**src/rtl/ifetch_unit.sv**
```systemverilog
// Instruction fetch unit: takes a PC from next_address_logic, runs one
// req/ack read to instruction memory, buffers the word and offers it to the
// decoder with a valid/ready handshake. A flush discards any outstanding
// fetch or buffered instruction.
module ifetch_unit #(
  parameter int ADDR_W = 32,
  parameter int DATA_W = 32,
  parameter int CNT_W  = 16
) (
  input  logic              clk,
  input  logic              rst,
  input  logic [ADDR_W-1:0] pc_addr,
  input  logic              pc_valid,
  output logic              pc_stall,
  input  logic              flush,
  output logic              mem_req,
  output logic [ADDR_W-1:0] mem_addr,
  input  logic [DATA_W-1:0] mem_rdata,
  input  logic              mem_ack,
  output logic [DATA_W-1:0] instr,
  output logic              instr_valid,
  input  logic              instr_ready,
  output logic              fault,
  output logic [CNT_W-1:0]  fetch_count
);

  typedef enum logic [1:0] {
    IDLE = 2'd0,
    REQ  = 2'd1,
    HOLD = 2'd2,
    DROP = 2'd3
  } state_t;

  state_t              state_reg, state_next;
  logic                mem_req_next;
  logic [ADDR_W-1:0]   mem_addr_next;
  logic [DATA_W-1:0]   instr_next;
  logic                instr_valid_next;
  logic                fault_next;
  logic [CNT_W-1:0]    fetch_count_next;

  logic                accept;
  logic                aligned;

  // PC back-pressure: only IDLE, or HOLD being released this cycle, can take
  // a new address.
  always_comb begin
    pc_stall = 1'b0;
    case (state_reg)
      IDLE:    pc_stall = 1'b0;
      REQ:     pc_stall = 1'b1;
      DROP:    pc_stall = 1'b1;
      HOLD:    pc_stall = ~(instr_ready | flush);
      default: pc_stall = 1'b0;
    endcase
  end

  assign accept  = pc_valid & ~pc_stall;
  assign aligned = (pc_addr[1:0] == 2'b00);

  // Next-state and registered-output logic; flush outranks ack/ready, and a
  // new address is considered only once flush has been handled.
  always_comb begin
    state_next       = state_reg;
    mem_req_next     = mem_req;
    mem_addr_next    = mem_addr;
    instr_next       = instr;
    instr_valid_next = instr_valid;
    fault_next       = 1'b0;
    fetch_count_next = fetch_count;

    case (state_reg)
      IDLE: begin
        if (accept) begin
          if (aligned) begin
            mem_addr_next = pc_addr;
            mem_req_next  = 1'b1;
            state_next    = REQ;
          end else begin
            fault_next = 1'b1;
            state_next = IDLE;
          end
        end
      end

      REQ: begin
        if (flush) begin
          if (mem_ack) begin
            mem_req_next = 1'b0;
            state_next   = IDLE;
          end else begin
            state_next = DROP;
          end
        end else if (mem_ack) begin
          instr_next       = mem_rdata;
          instr_valid_next = 1'b1;
          mem_req_next     = 1'b0;
          state_next       = HOLD;
        end
      end

      DROP: begin
        // Wait out the abandoned read; its data is never presented.
        if (mem_ack) begin
          mem_req_next = 1'b0;
          state_next   = IDLE;
        end
      end

      HOLD: begin
        if (flush) begin
          instr_valid_next = 1'b0;
        end else if (instr_ready) begin
          instr_valid_next = 1'b0;
          fetch_count_next = fetch_count + 1'b1;
        end
        if (flush || instr_ready) begin
          state_next = IDLE;
          if (accept) begin
            if (aligned) begin
              // Back-to-back request: no idle bubble after delivery.
              mem_addr_next = pc_addr;
              mem_req_next  = 1'b1;
              state_next    = REQ;
            end else begin
              fault_next = 1'b1;
            end
          end
        end
      end

      default: state_next = IDLE;
    endcase
  end

  // State and output registers with asynchronous active-low reset.
  always_ff @(posedge clk or negedge rst) begin
    if (!rst) begin
      state_reg   <= IDLE;
      mem_req     <= 1'b0;
      mem_addr    <= '0;
      instr       <= '0;
      instr_valid <= 1'b0;
      fault       <= 1'b0;
      fetch_count <= '0;
    end else begin
      state_reg   <= state_next;
      mem_req     <= mem_req_next;
      mem_addr    <= mem_addr_next;
      instr       <= instr_next;
      instr_valid <= instr_valid_next;
      fault       <= fault_next;
      fetch_count <= fetch_count_next;
    end
  end

endmodule
```
**config.mk**
```make
export PLATFORM = ihp-sg13g2
export DESIGN_NAME = ifetch_unit
export DESIGN_NICKNAME = d
export VERILOG_FILES = /design/src/rtl/ifetch_unit.sv
export SDC_FILE = /design/constraint.sdc
export NUM_CORES = 1
export LEC_CHECK = 0
export ABC_AREA = 1
export BUFFER_PORTS_ARGS = -buffer_cell sg13g2_buf_2
export CAP_MARGIN = 5
export CORE_UTILIZATION = 44
export CTS_BUF_LIST = sg13g2_buf_8 sg13g2_buf_16
export CTS_CLUSTER_SIZE = 6
export DETAILED_ROUTE_END_ITERATION = 6
export GPL_TIMING_DRIVEN = 0
export HOLD_SLACK_MARGIN = 0.08
export PLACE_DENSITY = 0.78
export SYNTH_ARGS = -nofsm -noshare
export SYNTH_HDL_FRONTEND = slang
export SYNTH_SLANG_ARGS = --single-unit
```
**constraint.sdc**
```tcl
create_clock -name clk -period 1.4 [get_ports clk]
set_input_delay 0.21 -clock clk [delete_from_list [all_inputs] [get_ports clk]]
set_output_delay 0.21 -clock clk [all_outputs]
set_load 0.03 [all_outputs]
```
**ihp-sg13g2_excerpts/config.mk**
```make
# Some lines of ihp-sg13g2/config.mk
# The design's config.mk overrides what is set with ?=.
export DONT_USE_CELLS += \
sg13g2_lgcp_1 \
sg13g2_sighold \
sg13g2_slgcp_1 \
sg13g2_dfrbp_2
export MIN_ROUTING_LAYER    ?= Metal2
export MAX_ROUTING_LAYER    ?= Metal5
```
**ihp-sg13g2_excerpts/tech.lef**
```lef
# Some lines of ihp-sg13g2/lef/sg13g2_tech.lef
LAYER Metal2
  TYPE ROUTING ;
  DIRECTION VERTICAL ;
  PITCH 0.48 ;
  WIDTH 0.20 ;
END Metal2
LAYER Metal3
  TYPE ROUTING ;
  DIRECTION HORIZONTAL ;
  PITCH 0.42 ;
  WIDTH 0.20 ;
END Metal3
LAYER Metal4
  TYPE ROUTING ;
  DIRECTION VERTICAL ;
  PITCH 0.48 ;
  WIDTH 0.20 ;
END Metal4
LAYER Metal5
  TYPE ROUTING ;
  DIRECTION HORIZONTAL ;
  PITCH 0.42 ;
  WIDTH 0.20 ;
END Metal5
# Some lines of ihp-sg13g2/lef/sg13g2_stdcell.lef
SITE CoreSite
  CLASS CORE ;
  SIZE 0.48 BY 3.78 ;
END CoreSite
```
**ihp-sg13g2_excerpts/setRC.tcl**
```tcl
# Some lines of ihp-sg13g2/setRC.tcl
# kohm/um and pF/um, for estimates until the routed wires are extracted.
set_layer_rc -layer Metal2 -resistance 2.53519E-03 -capacitance 1.69121E-04
set_layer_rc -layer Metal3 -resistance 1.54329E-03 -capacitance 1.82832E-04
set_layer_rc -layer Metal4 -resistance 6.31424E-04 -capacitance 1.66454E-04
set_layer_rc -layer Metal5 -resistance 6.84051E-04 -capacitance 8.57431E-05
set_wire_rc -signal -resistance 2.07259E-03 -capacitance 1.73072E-04
set_wire_rc -clock -resistance 2.48603E-03 -capacitance 1.44812E-04
```
**ihp-sg13g2_excerpts/cells.lib**
```liberty
/* Excerpt of the cell library that the flow read, with its values unchanged. Cells: for some kinds
   of gate, the type with the most instances after synthesis (run 1). Some cells of the worst setup
   path after layout (run 1) are included. Some of that path's arcs have their delay table, in full.
   Where several tables fit an arc's edges, the slowest sets its delay; tables that set no delay on
   this path are left out. Other cells, attributes and tables are omitted. */
/* ihp-sg13g2/lib/sg13g2_stdcell_typ_1p20V_25C.lib */
library (sg13g2_stdcell_typ_1p20V_25C) {
  delay_model : table_lookup;
  capacitive_load_unit (1,pf);
  leakage_power_unit : "1pW";
  time_unit : "1ns";
  voltage_unit : "1V";
  input_threshold_pct_fall : 50;
  input_threshold_pct_rise : 50;
  nom_temperature : 25;
  nom_voltage : 1.2;
  output_threshold_pct_fall : 50;
  output_threshold_pct_rise : 50;
  slew_lower_threshold_pct_fall : 20;
  slew_lower_threshold_pct_rise : 20;
  slew_upper_threshold_pct_fall : 80;
  slew_upper_threshold_pct_rise : 80;
  operating_conditions (sg13g2_stdcell_typ_1p20V_25C) {
    process : 1;
    temperature : 25;
    voltage : 1.2;
  }
  lu_table_template (TIMING_DELAY_7x7ds1) {
    variable_1 : input_net_transition;
    variable_2 : total_output_net_capacitance;
  }
  cell (sg13g2_buf_8) {
    area : 23.5872;
    pin (X) {
      direction : "output";
      function : "A";
      timing () {
        related_pin : "A";
        timing_sense : positive_unate;
        timing_type : combinational;
        cell_rise (TIMING_DELAY_7x7ds1) {
          index_1 ("0.0186, 0.0966, 0.174, 0.3294, 0.6408, 1.263, 2.5074");
          index_2 ("0.001, 0.1872, 0.312, 0.5184, 0.864, 1.44, 2.4");
          values ( \
            "0.0558704, 0.128711, 0.172578, 0.244419, 0.365035, 0.565099, 0.898737", \
            "0.0936785, 0.167695, 0.211413, 0.283443, 0.403843, 0.604508, 0.938082", \
            "0.118276, 0.194256, 0.23788, 0.309986, 0.430223, 0.630608, 0.964049", \
            "0.153844, 0.234287, 0.277558, 0.348997, 0.468887, 0.668695, 1.00243", \
            "0.202884, 0.292883, 0.335451, 0.406911, 0.526009, 0.725633, 1.05896", \
            "0.269509, 0.377137, 0.419155, 0.489546, 0.608051, 0.806617, 1.13888", \
            "0.359444, 0.487487, 0.536873, 0.606497, 0.725066, 0.923544, 1.25452" \
          );
        }
      }
    }
    pin (A) {
      direction : "input";
      capacitance : 0.00856578;
    }
  }
  cell (sg13g2_dfrbpq_1) {
    area : 48.9888;
    cell_leakage_power : 510.516;
    pin (Q) {
      direction : "output";
      function : "IQ";
    }
    pin (CLK) {
      direction : "input";
      capacitance : 0.00276968;
    }
    pin (D) {
      direction : "input";
      capacitance : 0.00141962;
    }
    pin (RESET_B) {
      direction : "input";
      capacitance : 0.00508666;
    }
    ff (IQ,IQN) {
      clear : "RESET_B'";
      clocked_on : "CLK";
      next_state : "D";
    }
  }
  cell (sg13g2_inv_1) {
    area : 5.4432;
    cell_leakage_power : 63.0032;
    pin (Y) {
      direction : "output";
      function : "!(A)";
    }
    pin (A) {
      direction : "input";
      capacitance : 0.00286745;
    }
  }
  cell (sg13g2_mux2_1) {
    area : 18.144;
    cell_leakage_power : 246.339;
    pin (X) {
      direction : "output";
      function : "(!S*A0)+(S*A1)";
    }
    pin (A0) {
      direction : "input";
      capacitance : 0.00278055;
    }
    pin (A1) {
      direction : "input";
      capacitance : 0.00288461;
    }
    pin (S) {
      direction : "input";
      capacitance : 0.00505031;
    }
  }
  cell (sg13g2_nand2_1) {
    area : 7.2576;
    cell_leakage_power : 81.2456;
    pin (Y) {
      direction : "output";
      function : "!(A*B)";
    }
    pin (A) {
      direction : "input";
      capacitance : 0.00288593;
    }
    pin (B) {
      direction : "input";
      capacitance : 0.00297812;
    }
  }
  cell (sg13g2_nor3_2) {
    area : 16.3296;
    pin (Y) {
      direction : "output";
      function : "!(A+B+C)";
      timing () {
        related_pin : "C";
        timing_sense : negative_unate;
        timing_type : combinational;
        cell_rise (TIMING_DELAY_7x7ds1) {
          index_1 ("0.0186, 0.0966, 0.174, 0.3294, 0.6408, 1.263, 2.5074");
          index_2 ("0.001, 0.0468, 0.078, 0.1296, 0.216, 0.36, 0.6");
          values ( \
            "0.0462979, 0.253526, 0.390759, 0.617562, 0.997037, 1.62928, 2.68308", \
            "0.0695274, 0.282839, 0.420789, 0.648393, 1.02916, 1.66096, 2.71514", \
            "0.0837911, 0.313448, 0.451341, 0.678827, 1.05892, 1.69223, 2.74592", \
            "0.103388, 0.372808, 0.514885, 0.74282, 1.1224, 1.75539, 2.80949", \
            "0.131708, 0.469908, 0.631673, 0.872589, 1.25616, 1.88833, 2.94145", \
            "0.171893, 0.606864, 0.806901, 1.08925, 1.50625, 2.1514, 3.20189", \
            "0.229713, 0.794729, 1.05377, 1.40776, 1.91268, 2.63493, 3.73142" \
          );
        }
      }
    }
    pin (A) {
      direction : "input";
      capacitance : 0.00575969;
    }
    pin (B) {
      direction : "input";
      capacitance : 0.0057518;
    }
    pin (C) {
      direction : "input";
      capacitance : 0.00557185;
    }
  }
  cell (sg13g2_xnor2_1) {
    area : 14.5152;
    pin (Y) {
      direction : "output";
      function : "!(A^B)";
      timing () {
        related_pin : "B";
        timing_sense : positive_unate;
        timing_type : combinational;
        when : "A";
        cell_fall (TIMING_DELAY_7x7ds1) {
          index_1 ("0.0186, 0.0966, 0.174, 0.3294, 0.6408, 1.263, 2.5074");
          index_2 ("0.001, 0.0234, 0.039, 0.0648, 0.108, 0.18, 0.3");
          values ( \
            "0.0719399, 0.16319, 0.226812, 0.332832, 0.510714, 0.807499, 1.30246", \
            "0.103958, 0.197621, 0.261463, 0.36738, 0.544958, 0.841922, 1.3369", \
            "0.124748, 0.219568, 0.283388, 0.389361, 0.566959, 0.863857, 1.35867", \
            "0.154555, 0.252014, 0.315671, 0.421833, 0.598694, 0.895938, 1.39053", \
            "0.19492, 0.296388, 0.360298, 0.466335, 0.643191, 0.939194, 1.43381", \
            "0.244924, 0.354675, 0.419307, 0.524735, 0.701758, 0.997893, 1.49123", \
            "0.304219, 0.432399, 0.497355, 0.60497, 0.782212, 1.07803, 1.5721" \
          );
        }
      }
    }
    pin (A) {
      direction : "input";
      capacitance : 0.00562179;
    }
    pin (B) {
      direction : "input";
      capacitance : 0.00508831;
    }
  }
}
```
== The excerpt's cells in the synthesized netlist (run 1) ==
Cells by type
  dfrbpq_1: count 85, area of all instances 4164.0 µm²
  mux2_1: count 62, area of all instances 1124.9 µm²
  inv_1: count 20, area of all instances 108.9 µm²
  nand2_1: count 11, area of all instances 79.8 µm²
  xnor2_1: count 10, area of all instances 145.2 µm²
  nor3_2: count 1, area of all instances 16.3 µm²
  other types (14): count 54, area of all instances 520.6 µm²
  all cells: count 243, area of all instances 6159.8 µm²

== Cell delays on the worst setup path of the routed design (run 1) ==
Loads are pin plus wire capacitance. Wire resistance can move a delay away from a plain table lookup.
Start of the path
  kind: flip-flop to flip-flop
  launch clock arrival: 0.2887 ns
Arc by arc
  dfrbpq_2: pins CLK -> Q, edge in and out rise -> fall, wire delay to the input 0.0000 ns, input slew 0.0286 ns, fanout 3, load 0.0210 pF, cell delay 0.1986 ns, output arrival 0.4873 ns
  inv_4: pins A -> Y, edge in and out fall -> rise, wire delay to the input 0.0004 ns, input slew 0.0448 ns, fanout 4, load 0.0164 pF, cell delay 0.0343 ns, output arrival 0.5220 ns
  nand2_2: pins A -> Y, edge in and out rise -> fall, wire delay to the input 0.0001 ns, input slew 0.0279 ns, fanout 4, load 0.0165 pF, cell delay 0.0650 ns, output arrival 0.5872 ns
  nor3_2: pins C -> Y, edge in and out fall -> rise, wire delay to the input 0.0001 ns, input slew 0.0611 ns, fanout 2, load 0.0141 pF, cell delay 0.1190 ns, output arrival 0.7063 ns
  buf_8: pins A -> X, edge in and out rise -> rise, wire delay to the input 0.0002 ns, input slew 0.1235 ns, fanout 2, load 0.0154 pF, cell delay 0.1080 ns, output arrival 0.8145 ns
  nand2_2: pins A -> Y, edge in and out rise -> fall, wire delay to the input 0.0003 ns, input slew 0.0261 ns, fanout 2, load 0.0121 pF, cell delay 0.0547 ns, output arrival 0.8695 ns
  nor2_2: pins B -> Y, edge in and out fall -> rise, wire delay to the input 0.0001 ns, input slew 0.0527 ns, fanout 2, load 0.0126 pF, cell delay 0.0782 ns, output arrival 0.9479 ns
  nand2_2: pins A -> Y, edge in and out rise -> fall, wire delay to the input 0.0001 ns, input slew 0.0717 ns, fanout 2, load 0.0100 pF, cell delay 0.0644 ns, output arrival 1.0123 ns
  nor2b_2: pins A -> Y, edge in and out fall -> rise, wire delay to the input 0.0001 ns, input slew 0.0489 ns, fanout 2, load 0.0100 pF, cell delay 0.0665 ns, output arrival 1.0789 ns
  nand2_2: pins A -> Y, edge in and out rise -> fall, wire delay to the input 0.0001 ns, input slew 0.0615 ns, fanout 2, load 0.0092 pF, cell delay 0.0594 ns, output arrival 1.1384 ns
  nor2_2: pins B -> Y, edge in and out fall -> rise, wire delay to the input 0.0001 ns, input slew 0.0460 ns, fanout 2, load 0.0104 pF, cell delay 0.0688 ns, output arrival 1.2073 ns
  nand2_2: pins A -> Y, edge in and out rise -> fall, wire delay to the input 0.0001 ns, input slew 0.0624 ns, fanout 2, load 0.0087 pF, cell delay 0.0585 ns, output arrival 1.2658 ns
  nor2b_2: pins A -> Y, edge in and out fall -> rise, wire delay to the input 0.0000 ns, input slew 0.0442 ns, fanout 2, load 0.0141 pF, cell delay 0.0777 ns, output arrival 1.3436 ns
  nand2_2: pins A -> Y, edge in and out rise -> fall, wire delay to the input 0.0002 ns, input slew 0.0764 ns, fanout 1, load 0.0069 pF, cell delay 0.0582 ns, output arrival 1.4019 ns
  xnor2_1: pins B -> Y, edge in and out fall -> fall, wire delay to the input 0.0000 ns, input slew 0.0424 ns, fanout 1, load 0.0026 pF, cell delay 0.0882 ns, output arrival 1.4902 ns
End of the path
  arrival time: 1.4902 ns
  required time: 1.5699 ns
  setup slack: 0.0797 ns

==> summary.md, run 1 <==
| Metric | Value |
|---|---|
| Startpoint Class | flop |
| Slowest library cell on the worst path | dfrbpq_2 |
| Gp weighted congestion | 0.547 |
| Clock Latency Late Sink | 0.29 ns |
| Core footprint | 13300 sq um |
| First-pass GRT wire length | 20.1 mm |
| CTS Buffer Depth | 2 |
| Number of DRC markers in iteration 0 | 84 |
| Clock sinks | 85 |
| Hold path startpoint | mem_ack |
| Crit path buf inv count | 2 |
| Req. time, crit path | 1.57 ns |
| CTS Root Buffer Type | buf_8 |
| Max cap viols | 0 |
| Largest area contributor in the netlist | dfrbpq_1 |
| Yosys cell types | 20 |
| Initial Util | 46.2% |
| Max-fanout violation count | 1 |
| Initial antenna violation count | 0 |
| CP endpoint kind | flop |
| Final WL | 13.3 mm |
| Syn nets | 313 |
| R2r setup slk | 0.08 ns |
| Post-Syn Area | 6160 sq um |
| Synth area leaders | dfrbpq_1 68%, mux2_1 18%, xnor2_1 2.4% |
| Total congestion overflow | 0 |
| Num tapcells | 0 |
| CTS clk-pin slew, worst paths | 0.03 ns |
| R2R depth | 14 |
| Register area share after synthesis | 67.6% |
| Port Buffers | 153 |
| Share of layout cells above drive strength 1 | 42.4% |
| Final max-slew violation count | 0 |
| Hold path cells | 2 |
| Setup violators final | 0 |
| Die Span Y | 153 um |
| Crit path time final | 1.32 ns |
| Max VDD drop | 11.8 mV |
| FMAX | 757 MHz |
| Area grow syn2layout | 41.0% |
| Final core utilization | 65.1% |
| RSZ-0062 raised after global routing | yes |
| Worst rel slew slack | 90.6% |
| Overall Global Routing Usage | 7.85% |
| 1st-pass router iterations | 4 |
| Top Registers | instr x32, mem_addr x32, fetch_count x16 |
| # rows | 30 |
| CP Max Fanout | 4 |
| Io pins | 154 |
| H-tree levels | 4 |
| Placed wire-length estimate | 10.6 mm |
| Setup Skew | 0.00421 ns |
| Num CTS Buffers | 17 |
| Synth Area per Inst | 25.3 sq um |
| Via count | 2391 |
| Max stage delay on crit path | 0.20 ns |
| Top-area cell type share of the netlist area | 67.6% |
| Number of synthesized register bits | 85 |
| Antenna Violating Nets Remaining | 0 |
| Worst path cell trace | inv_4 -> nand2_2 -> nor3_2 -> buf_8 -> nand2_2 -> nor2_2 -> nand2_2 -> nor2b_2 -> nand2_2 -> nor2_2 -> nand2_2 -> nor2b_2 -> nand2_2 -> xnor2_1 |
| Vias per std cell | 5.22 |
| Worst hold path class | in -> reg |
| Worst R2R Start | state_reg[0] |
| CTS tree | built |
| DRC violations left | 0 |
| Pwr/cell area | 1170 nW/um^2 |
| Status | complete, but fails checks |
| FF-to-FF End | fetch_count[11] |
| Tot Pwr | 10.1 mW |
| Die Area | 23500 sq um |
| Crit Path Category | reg -> reg |
| ANT cells | 0 |
| Vias in the first global route | 2720 |
| Crit path top cell by count | nand2_2 |
| Largest net degree at the start of global routing | 17 |
| Fin nets | 519 |
| Avg WL per Cell | 29.1 um |
| Period utilization | 94.3% |
| Worst EP arrival | 1.49 ns |
| Hold worst-path end | mem_req |
| Slew @ Worst Pin | 0.235 ns |
| Largest delay contributor family on the critical path | simple AND/OR/NAND/NOR gates |
| Synth warn | 1 |
| Fill count | 638 |
| Die width | 153 um |
| Failing checks | fanout limit |
| Cells after Synth | 243 |
| Leak pwr | 362 nW |
| Final hold violation count | 0 |
through the flow:
step                      setup WS, ns  setup TNS, ns  instance area, sq um  instances  hold slack, ns
after global placement          -0.122          -4.92                  7550        396           0.266
after CTS                      -0.0323        -0.0323                  8560        448          0.0817
after detailed placement        -0.165          -1.95                  7690        416           0.270
after global routing           -0.0566        -0.0747                  8690        458          0.0803
final                           0.0797              0                  8690        458           0.105
after floorplan                 0.0480              0                  6160        243           0.294
cells in the final DEF, fill, tap and decap left out, drive strengths merged:
master / instances
xor2: 4
nor3: 7
dfrbpq: 85
nand3: 6
nor2b: 6
mux2: 62
a21oi: 3
a22oi: 3
nor2: 9
o21ai: 2
xnor2: 10
buf: 209
inv: 32
nand4: 2
dlygate4sd3: 1
nand2: 17
synthesized netlist by cell type:
cell type / count
nor2b_2: 2
nor2b_1: 4
nand2_2: 6
buf_1: 6
nor3_2: 1
xor2_1: 4
nor3_1: 6
inv_1: 20
nand3_1: 6
nand2_1: 11
o21ai_1: 2
a21oi_1: 3
a22oi_1: 3
nor2_1: 7
xnor2_1: 10
dfrbpq_1: 85
nand4_1: 2
nor2_2: 2
mux2_1: 62
inv_4: 1
worst max-delay path by stage:
| stage | start | endpoint | slack [ns] | cells past startpoint |
|---|---|---|---|---|
| after floorplan | state_reg[0] | fetch_count[11] | 0.05 | 13 |
| after global placement | instr_ready | fetch_count[11] | -0.12 | 13 |
| after detailed placement | instr_ready | fetch_count[11] | -0.16 | 14 |
| after CTS | state_reg[0] | fetch_count[11] | -0.03 | 14 |
| after global routing | state_reg[0] | fetch_count[11] | -0.06 | 14 |
| final | state_reg[0] | fetch_count[11] | 0.08 | 14 |
power breakdown:
group / switching [mW] / internal [mW]
Combinational: 1.54 / 1.12
Clock: 0.768 / 1.73
Sequential: 0.339 / 4.64
layer usage:
layer	global-route usage [%]	wire length, um	vias up
Metal1	-	-	1306
Metal3	11.9	5590	23
Metal4	0	170	0
Metal2	20.6	7590	1062
Metal5	0	0	-
final cells by class:
type                            count  area, sq um  share of cell area, %
Clock inverter                     11         59.9                  0.689
Inverter                           21          120                   1.38
Clock buffer                       17          749                   8.63
Sequential cell                    85         4170                   48.0
Buffer                              6         45.4                  0.522
Multi-Input combinational cell    131         1860                   21.4
Timing Repair Buffer              187         1680                   19.4
kinds of logic after synthesis:
kind of cell	Yosys count	synth area share, %
flip-flops	85	67.6
multiplexers	62	18.3
AND/OR/NAND/NOR	47	6.92
buffers and inverters	27	2.65
XOR/XNOR	14	3.30
AO/OA/AOI/OAI	8	1.26
repair_timing:
item	4_1_cts	5_1_grt
endpoints found under the hold margin	0	1
hold buffers	0	1
pin swaps	3	3
endpoints found under the setup margin	28	55
setup buffers	4	10
resized for setup	8	9
Note: power is estimated with default switching activity, not from simulation.
==> inputs of run 2 (changes only) <==
--- a/config.mk
+++ b/config.mk
@@ -5,7 +5,6 @@
 export SDC_FILE = /design/constraint.sdc
 export NUM_CORES = 1
 export LEC_CHECK = 0
-export ABC_AREA = 1
 export BUFFER_PORTS_ARGS = -buffer_cell sg13g2_buf_2
 export CAP_MARGIN = 5
 export CORE_UTILIZATION = 44
==> run 2 against run 1 <==
The flow still finishes with violations (fanout limit). Global-route usage decreased by 0.48 points. Register-to-register slack better by 0.02 ns. Utilization decreased by 2.9 points. Worst setup slack better by 0.023 ns. Wire length fell by 3.8%. Clock-buffer cell count unchanged. Maximum frequency up 1.8%. Critical path type unchanged. Critical endpoint is now fetch_count[12].
==> summary.md, run 2 <==
| Metric | Value |
|---|---|
| Max-fanout violation count | 1 |
| Final core utilization | 62.2% |
| Final hold violation count | 0 |
| Initial antenna violation count | 0 |
| Num tapcells | 0 |
| CTS Buffer Depth | 2 |
| CP Max Fanout | 8 |
| Initial Util | 44.8% |
| Final max-slew violation count | 0 |
| Post-Syn Area | 6200 sq um |
| DRC violations left | 0 |
| Die width | 154 um |
| Final WS setup | 0.103 ns |
| Clock Latency Late Sink | 0.29 ns |
| FMAX | 771 MHz |
| Placed wire-length estimate | 10.3 mm |
| Fin nets | 490 |
| Port Buffers | 153 |
| Max VDD drop | 26.4 mV |
| Yosys cell types | 24 |
| R2r setup slk | 0.10 ns |
| Setup violators final | 0 |
| Io pins | 154 |
| Setup Skew | 0.00348 ns |
| Synth warn | 1 |
| Overall Global Routing Usage | 7.37% |
| Total congestion overflow | 0 |
| Tot Pwr | 8.18 mW |
| Hold slack | 0.0976 ns |
| Num CTS Buffers | 17 |
| Via count | 2303 |
| Most common cell in the netlist | dfrbpq_1 |
| Die Area | 23600 sq um |
| Avg WL per Cell | 29.9 um |
| Multi-input gate area | 1800 sq um |
| CTS tree | built |
| ANT cells | 0 |
| Worst EP arrival | 1.46 ns |
| Syn nets | 292 |
| Core footprint | 13800 sq um |
| Number of synthesized register bits | 85 |
| Synth area leaders | dfrbpq_1 67%, mux2_1 18%, xnor2_1 3.3% |
| Number of DRC markers in iteration 0 | 65 |
| Post-Place Setup Slack | -0.0768 ns |
| Synth Area per Inst | 27.9 sq um |
| Top-area cell type share of the netlist area | 67.2% |
| Share of layout cells above drive strength 1 | 43.8% |
| Most frequent cells in the layout | 158 x buf_2, 85 x dfrbpq_1, 62 x mux2_1 |
| Worst rel slew slack | 90.8% |
| Fill count | 673 |
| Gp weighted congestion | 0.547 |
| Compound-Gate Fraction of Synth Area | 1.05% |
| Register area share after synthesis | 67.2% |
| Vias in the first global route | 2602 |
| Crit path time final | 1.30 ns |
| Leak pwr | 404 nW |
| Metal4 wire len | 52 um |
| Largest net degree at the start of global routing | 17 |
| Largest area contributor in the netlist | dfrbpq_1 |
| Most common cell after layout, fill and taps aside | buf_2 |
| Setup TNS | 0 ns |
| CP endpoint kind | flop |
| Die Span Y | 154 um |
| Max cap viols | 0 |
| Req. time, crit path | 1.56 ns |
| Cells after Synth | 222 |
| Status | complete, but fails checks |
| Area grow syn2layout | 39.0% |
| Metal2 wire length | 7.45 mm |
| Period utilization | 92.6% |
| H-tree levels | 4 |
| Metal3 wire length | 5.35 mm |
| First-pass GRT wire length | 19.2 mm |
| Failing checks | fanout limit |
| Primary FF master, synth | dfrbpq_1 |
| Pwr/cell area | 950 nW/um^2 |
| Startpoint Class | flop |
| # rows | 31 |
| Clock sinks | 85 |
| Register Area | 4160 sq um |
| CTS Root Buffer Type | buf_8 |
| XOR/XNOR share of the synthesized area | 3.75% |
| Worst hold path class | in -> reg |
| Antenna Violating Nets Remaining | 0 |
| Top Registers | instr x32, mem_addr x32, fetch_count x16 |
| Final WL | 12.8 mm |
| Mux cell area share after synthesis | 18.2% |
| Largest family of logic cells by synthesized area | multiplexers |
| CTS clk-pin slew, worst paths | 0.03 ns |
| Slew @ Worst Pin | 0.230 ns |
| Vias per std cell | 5.37 |
| 1st-pass router iterations | 4 |
| Crit Path Category | reg -> reg |
| Commonest cells post-synth | 85 x dfrbpq_1, 62 x mux2_1, 14 x xnor2_1 |
| Area share of and/or/nand/nor cells after synthesis | 6.06% |
[run 2: cell count changes in the layout (fill, tap and decap cells not counted), moves of 4 or more]
| cell | change |
|---|---|
| nand2_1 | -5 |
| buf_1 | -14 |
| nor3_2 | -4 |
| nand4_1 | +4 |
| nand2_2 | -8 |
| inv_1 | -16 |
| xnor2_1 | +4 |
| nor2_1 | -4 |
| and2_1 | +5 |
| buf_8 | +7 |
| buf_2 | +4 |
[run 2: worst paths after layout]
| kind | startpoint | endpoint | depth (start not counted) |
|---|---|---|---|
| setup / recovery | state_reg[0] | fetch_count[12] | 8 |
| hold / removal | mem_ack | mem_req | 2 |
| setup reg to reg | state_reg[0] | fetch_count[12] | 8 |
| hold reg to reg | mem_addr[1] | mem_addr[1] | 1 |
| max in group asynchronous | rst | instr[2] | 5 |
| min in group asynchronous | rst | mem_addr[30] | 3 |
[run 2: cell type report]
cell class	instances	share of cell area [%]
flip-flops and latches	85	48.4
multi-input cells	123	20.9
repair buffers	179	18.6
clock buffers	17	8.70
plain buffers	10	2.47
clock inverters	11	0.695
inverters	4	0.253
[run 2: cells by family after synthesis]
family                    Yosys count
muxes                              62
AOI/OAI and AO/OA                   7
and+or+nand+nor                    38
DFF                                85
buffers and inverters              14
xor gates and xnor gates           16
[run 2: critical path, stage by stage (launching register included)]
cell and delay (ns):
dfrbpq_1 0.18, buf_8 0.07, buf_2 0.10, nand2b_2 0.14
nor4_2 0.20, buf_8 0.13, buf_4 0.10, nand4_1 0.13
xnor2_1 0.12
[run 2: where the power goes]
group | switching (mW) | total (mW) | internal, mW
Combinational | 0.847 | 1.48 | 0.630
Clock | 0.764 | 2.49 | 1.73
Sequential | 0.199 | 4.21 | 4.01
[run 2: timing repair]
item                                    4_1_cts  5_1_grt
pin swaps                                     1        2
hold buffers                                  1        0
endpoints found under the setup margin       27       29
setup buffers                                 1        1
gates resized for setup                       3        4
endpoints found under the hold margin         1        0
[run 2: metrics by stage]
step	instance area, sq um	std cells
final	8610	429
after global routing	8610	429
after CTS	8590	428
after detailed placement	7750	398
after global placement	7580	375
after floorplan	6200	222
[run 2: metal layers]
metal / vias up / part of all wire, % / global-route usage, %
Metal1: 1253 / - / -
Metal2: 1042 / 58 / 19.4
Metal3: 8 / 42 / 11.1
Metal4: 0 / 0.40 / 0
Metal5: - / 0 / 0
==> inputs of run 3 (changes only) <==
--- a/config.mk
+++ b/config.mk
@@ -5,7 +5,7 @@
 export SDC_FILE = /design/constraint.sdc
 export NUM_CORES = 1
 export LEC_CHECK = 0
-export BUFFER_PORTS_ARGS = -buffer_cell sg13g2_buf_2
+export BUFFER_PORTS_ARGS = -buffer_cell sg13g2_buf_4
 export CAP_MARGIN = 5
 export CORE_UTILIZATION = 44
 export CTS_BUF_LIST = sg13g2_buf_8 sg13g2_buf_16
==> run 3 against run 2 <==
The run still ends with fanout limit unresolved. Clock-buffer cell count did not move. Sequential share of layout area fell by 4.4 points. Power rose by 4.0%. Die area did not move. Via count rose by 3.6%. Wire length rose by 4.9%. Critical path type unchanged. Highest routed layer unchanged.
==> summary.md, run 3 (synthesis results as in run 2) <==
| Metric | Value |
|---|---|
| Status | complete, but fails checks |
| Failing checks | fanout limit |
| Worst rel slew slack | 90.6% |
| Period utilization | 94.4% |
| Setup Skew | 0.00836 ns |
| Worst hold path class | in -> reg |
| Num tapcells | 0 |
| Setup violators final | 0 |
| CP endpoint kind | flop |
| Gp weighted congestion | 0.549 |
| First-pass GRT wire length | 20.5 mm |
| # rows | 31 |
| Overall Global Routing Usage | 7.97% |
| Initial antenna violation count | 0 |
| Worst EP arrival | 1.49 ns |
| Io pins | 154 |
| DRC violations left | 0 |
| FMAX | 757 MHz |
| Number of DRC markers in iteration 0 | 64 |
| Share of layout cells above drive strength 1 | 43.6% |
| Die Span Y | 154 um |
| H-tree levels | 4 |
| Port Buffers | 153 |
| Max cap viols | 0 |
| Vias per std cell | 5.53 |
| Vias in the first global route | 2690 |
| CP Max Fanout | 8 |
| Crit path time final | 1.32 ns |
| Top Registers | instr x32, mem_addr x32, fetch_count x16 |
| CTS tree | built |
| Max VDD drop | 8.13 mV |
| Final WL | 13.5 mm |
| Final hold violation count | 0 |
| Largest net degree at the start of global routing | 17 |
| 1st-pass router iterations | 4 |
| Most common cell after layout, fill and taps aside | buf_4 |
| Initial Util | 44.8% |
| Req. time, crit path | 1.57 ns |
| Max-fanout violation count | 1 |
| Final max-slew violation count | 0 |
| Tot Pwr | 8.51 mW |
| CTS Buffer Depth | 2 |
| Antenna Violating Nets Remaining | 0 |
| Pwr/cell area | 899 nW/um^2 |
| Clock Latency Late Sink | 0.29 ns |
| Most frequent cells in the layout | 154 x buf_4, 85 x dfrbpq_1, 62 x mux2_1 |
| Fill count | 589 |
| Placed wire-length estimate | 10.7 mm |
| Clock sinks | 85 |
| Die Area | 23600 sq um |
| Slew @ Worst Pin | 0.235 ns |
| Startpoint Class | flop |
| Core footprint | 13800 sq um |
| Setup TNS | 0 ns |
| Total congestion overflow | 0 |
| Crit Path Category | reg -> reg |
| R2r setup slk | 0.08 ns |
| Via count | 2385 |
| Num CTS Buffers | 17 |
| Die width | 154 um |
| Fin nets | 492 |
| Area grow syn2layout | 52.9% |
| Avg WL per Cell | 31.3 um |
| ANT cells | 0 |
| RSZ-0062 raised after global routing | no |
| CTS Root Buffer Type | buf_8 |
| CTS clk-pin slew, worst paths | 0.03 ns |
| Leak pwr | 376 nW |
run 3: changes by cell type in the layout (fill, tap and decap cells not counted):
cell | before | now
buf_2 | 158 | 6
dlygate4sd3_1 | 1 | 3
buf_4 | 2 | 154
run 3: final cells by class:
cell class	instances	area (sq um)	share of cell area [%]
repair buffers	181	2460	26.0
clock inverters	11	59.9	0.632
flip-flops and latches	85	4160	44.0
inverters	4	21.8	0.230
multi-input cells	123	1800	19.0
clock buffers	17	749	7.91
plain buffers	10	212	2.24
run 3: final timing paths:
kind	startpoint	cells past startpoint	to
min in group asynchronous	rst	2	mem_addr[1]
min	pc_addr[28]	2	mem_addr[28]
max	state_reg[0]	8	fetch_count[9]
max reg2reg	state_reg[0]	8	fetch_count[9]
max in group asynchronous	rst	5	instr[0]
min reg2reg	mem_addr[1]	1	mem_addr[1]
run 3: per-stage QoR:
stage          instance area [sq um]  util [%]  setup slack (ns)  instances  hold WS [ns]
2_1_floorplan                   6200         -             0.291        222         0.294
3_3_place_gp                    8420      60.8             0.239        375         0.268
3_5_place_dp                    8580      62.0           -0.0421        398         0.271
4_1_cts                         9430      68.2            0.0109        428        0.0944
5_1_grt                         9470      68.5          0.000564        431        0.0801
6_report                        9470      68.5            0.0782        431         0.107
run 3: timing repair:
| action | in CTS | in global routing |
|---|---|---|
| setup endpoints to repair | 26 | 31 |
| resized for setup | 3 | 3 |
| hold endpoints to repair | 2 | 1 |
| pin swaps | 1 | 2 |
| setup buffers | 0 | 2 |
| hold buffers | 2 | 1 |
run 3: where the power goes:
group | internal, mW | switching (mW)
registers | 4.01 | 0.230
logic | 0.906 | 0.857
clock network | 1.73 | 0.776
total | 6.65 | 1.86
run 3: per-layer routing:
| layer | global-route usage, % | routed length, um |
|---|---|---|
| Metal2 | 20.9 | 7610 |
| Metal3 | 12.0 | 5690 |
| Metal4 | 0 | 180 |
| Metal5 | 0 | 0 |
run 3: worst max-delay path: stages, from the launching register on:
cell,delay (ns)
dfrbpq_1,0.18
buf_8,0.07
buf_2,0.10
nand2b_2,0.14
nor4_2,0.21
buf_8,0.13
buf_2,0.11
nand4_1,0.14
xnor2_1,0.12
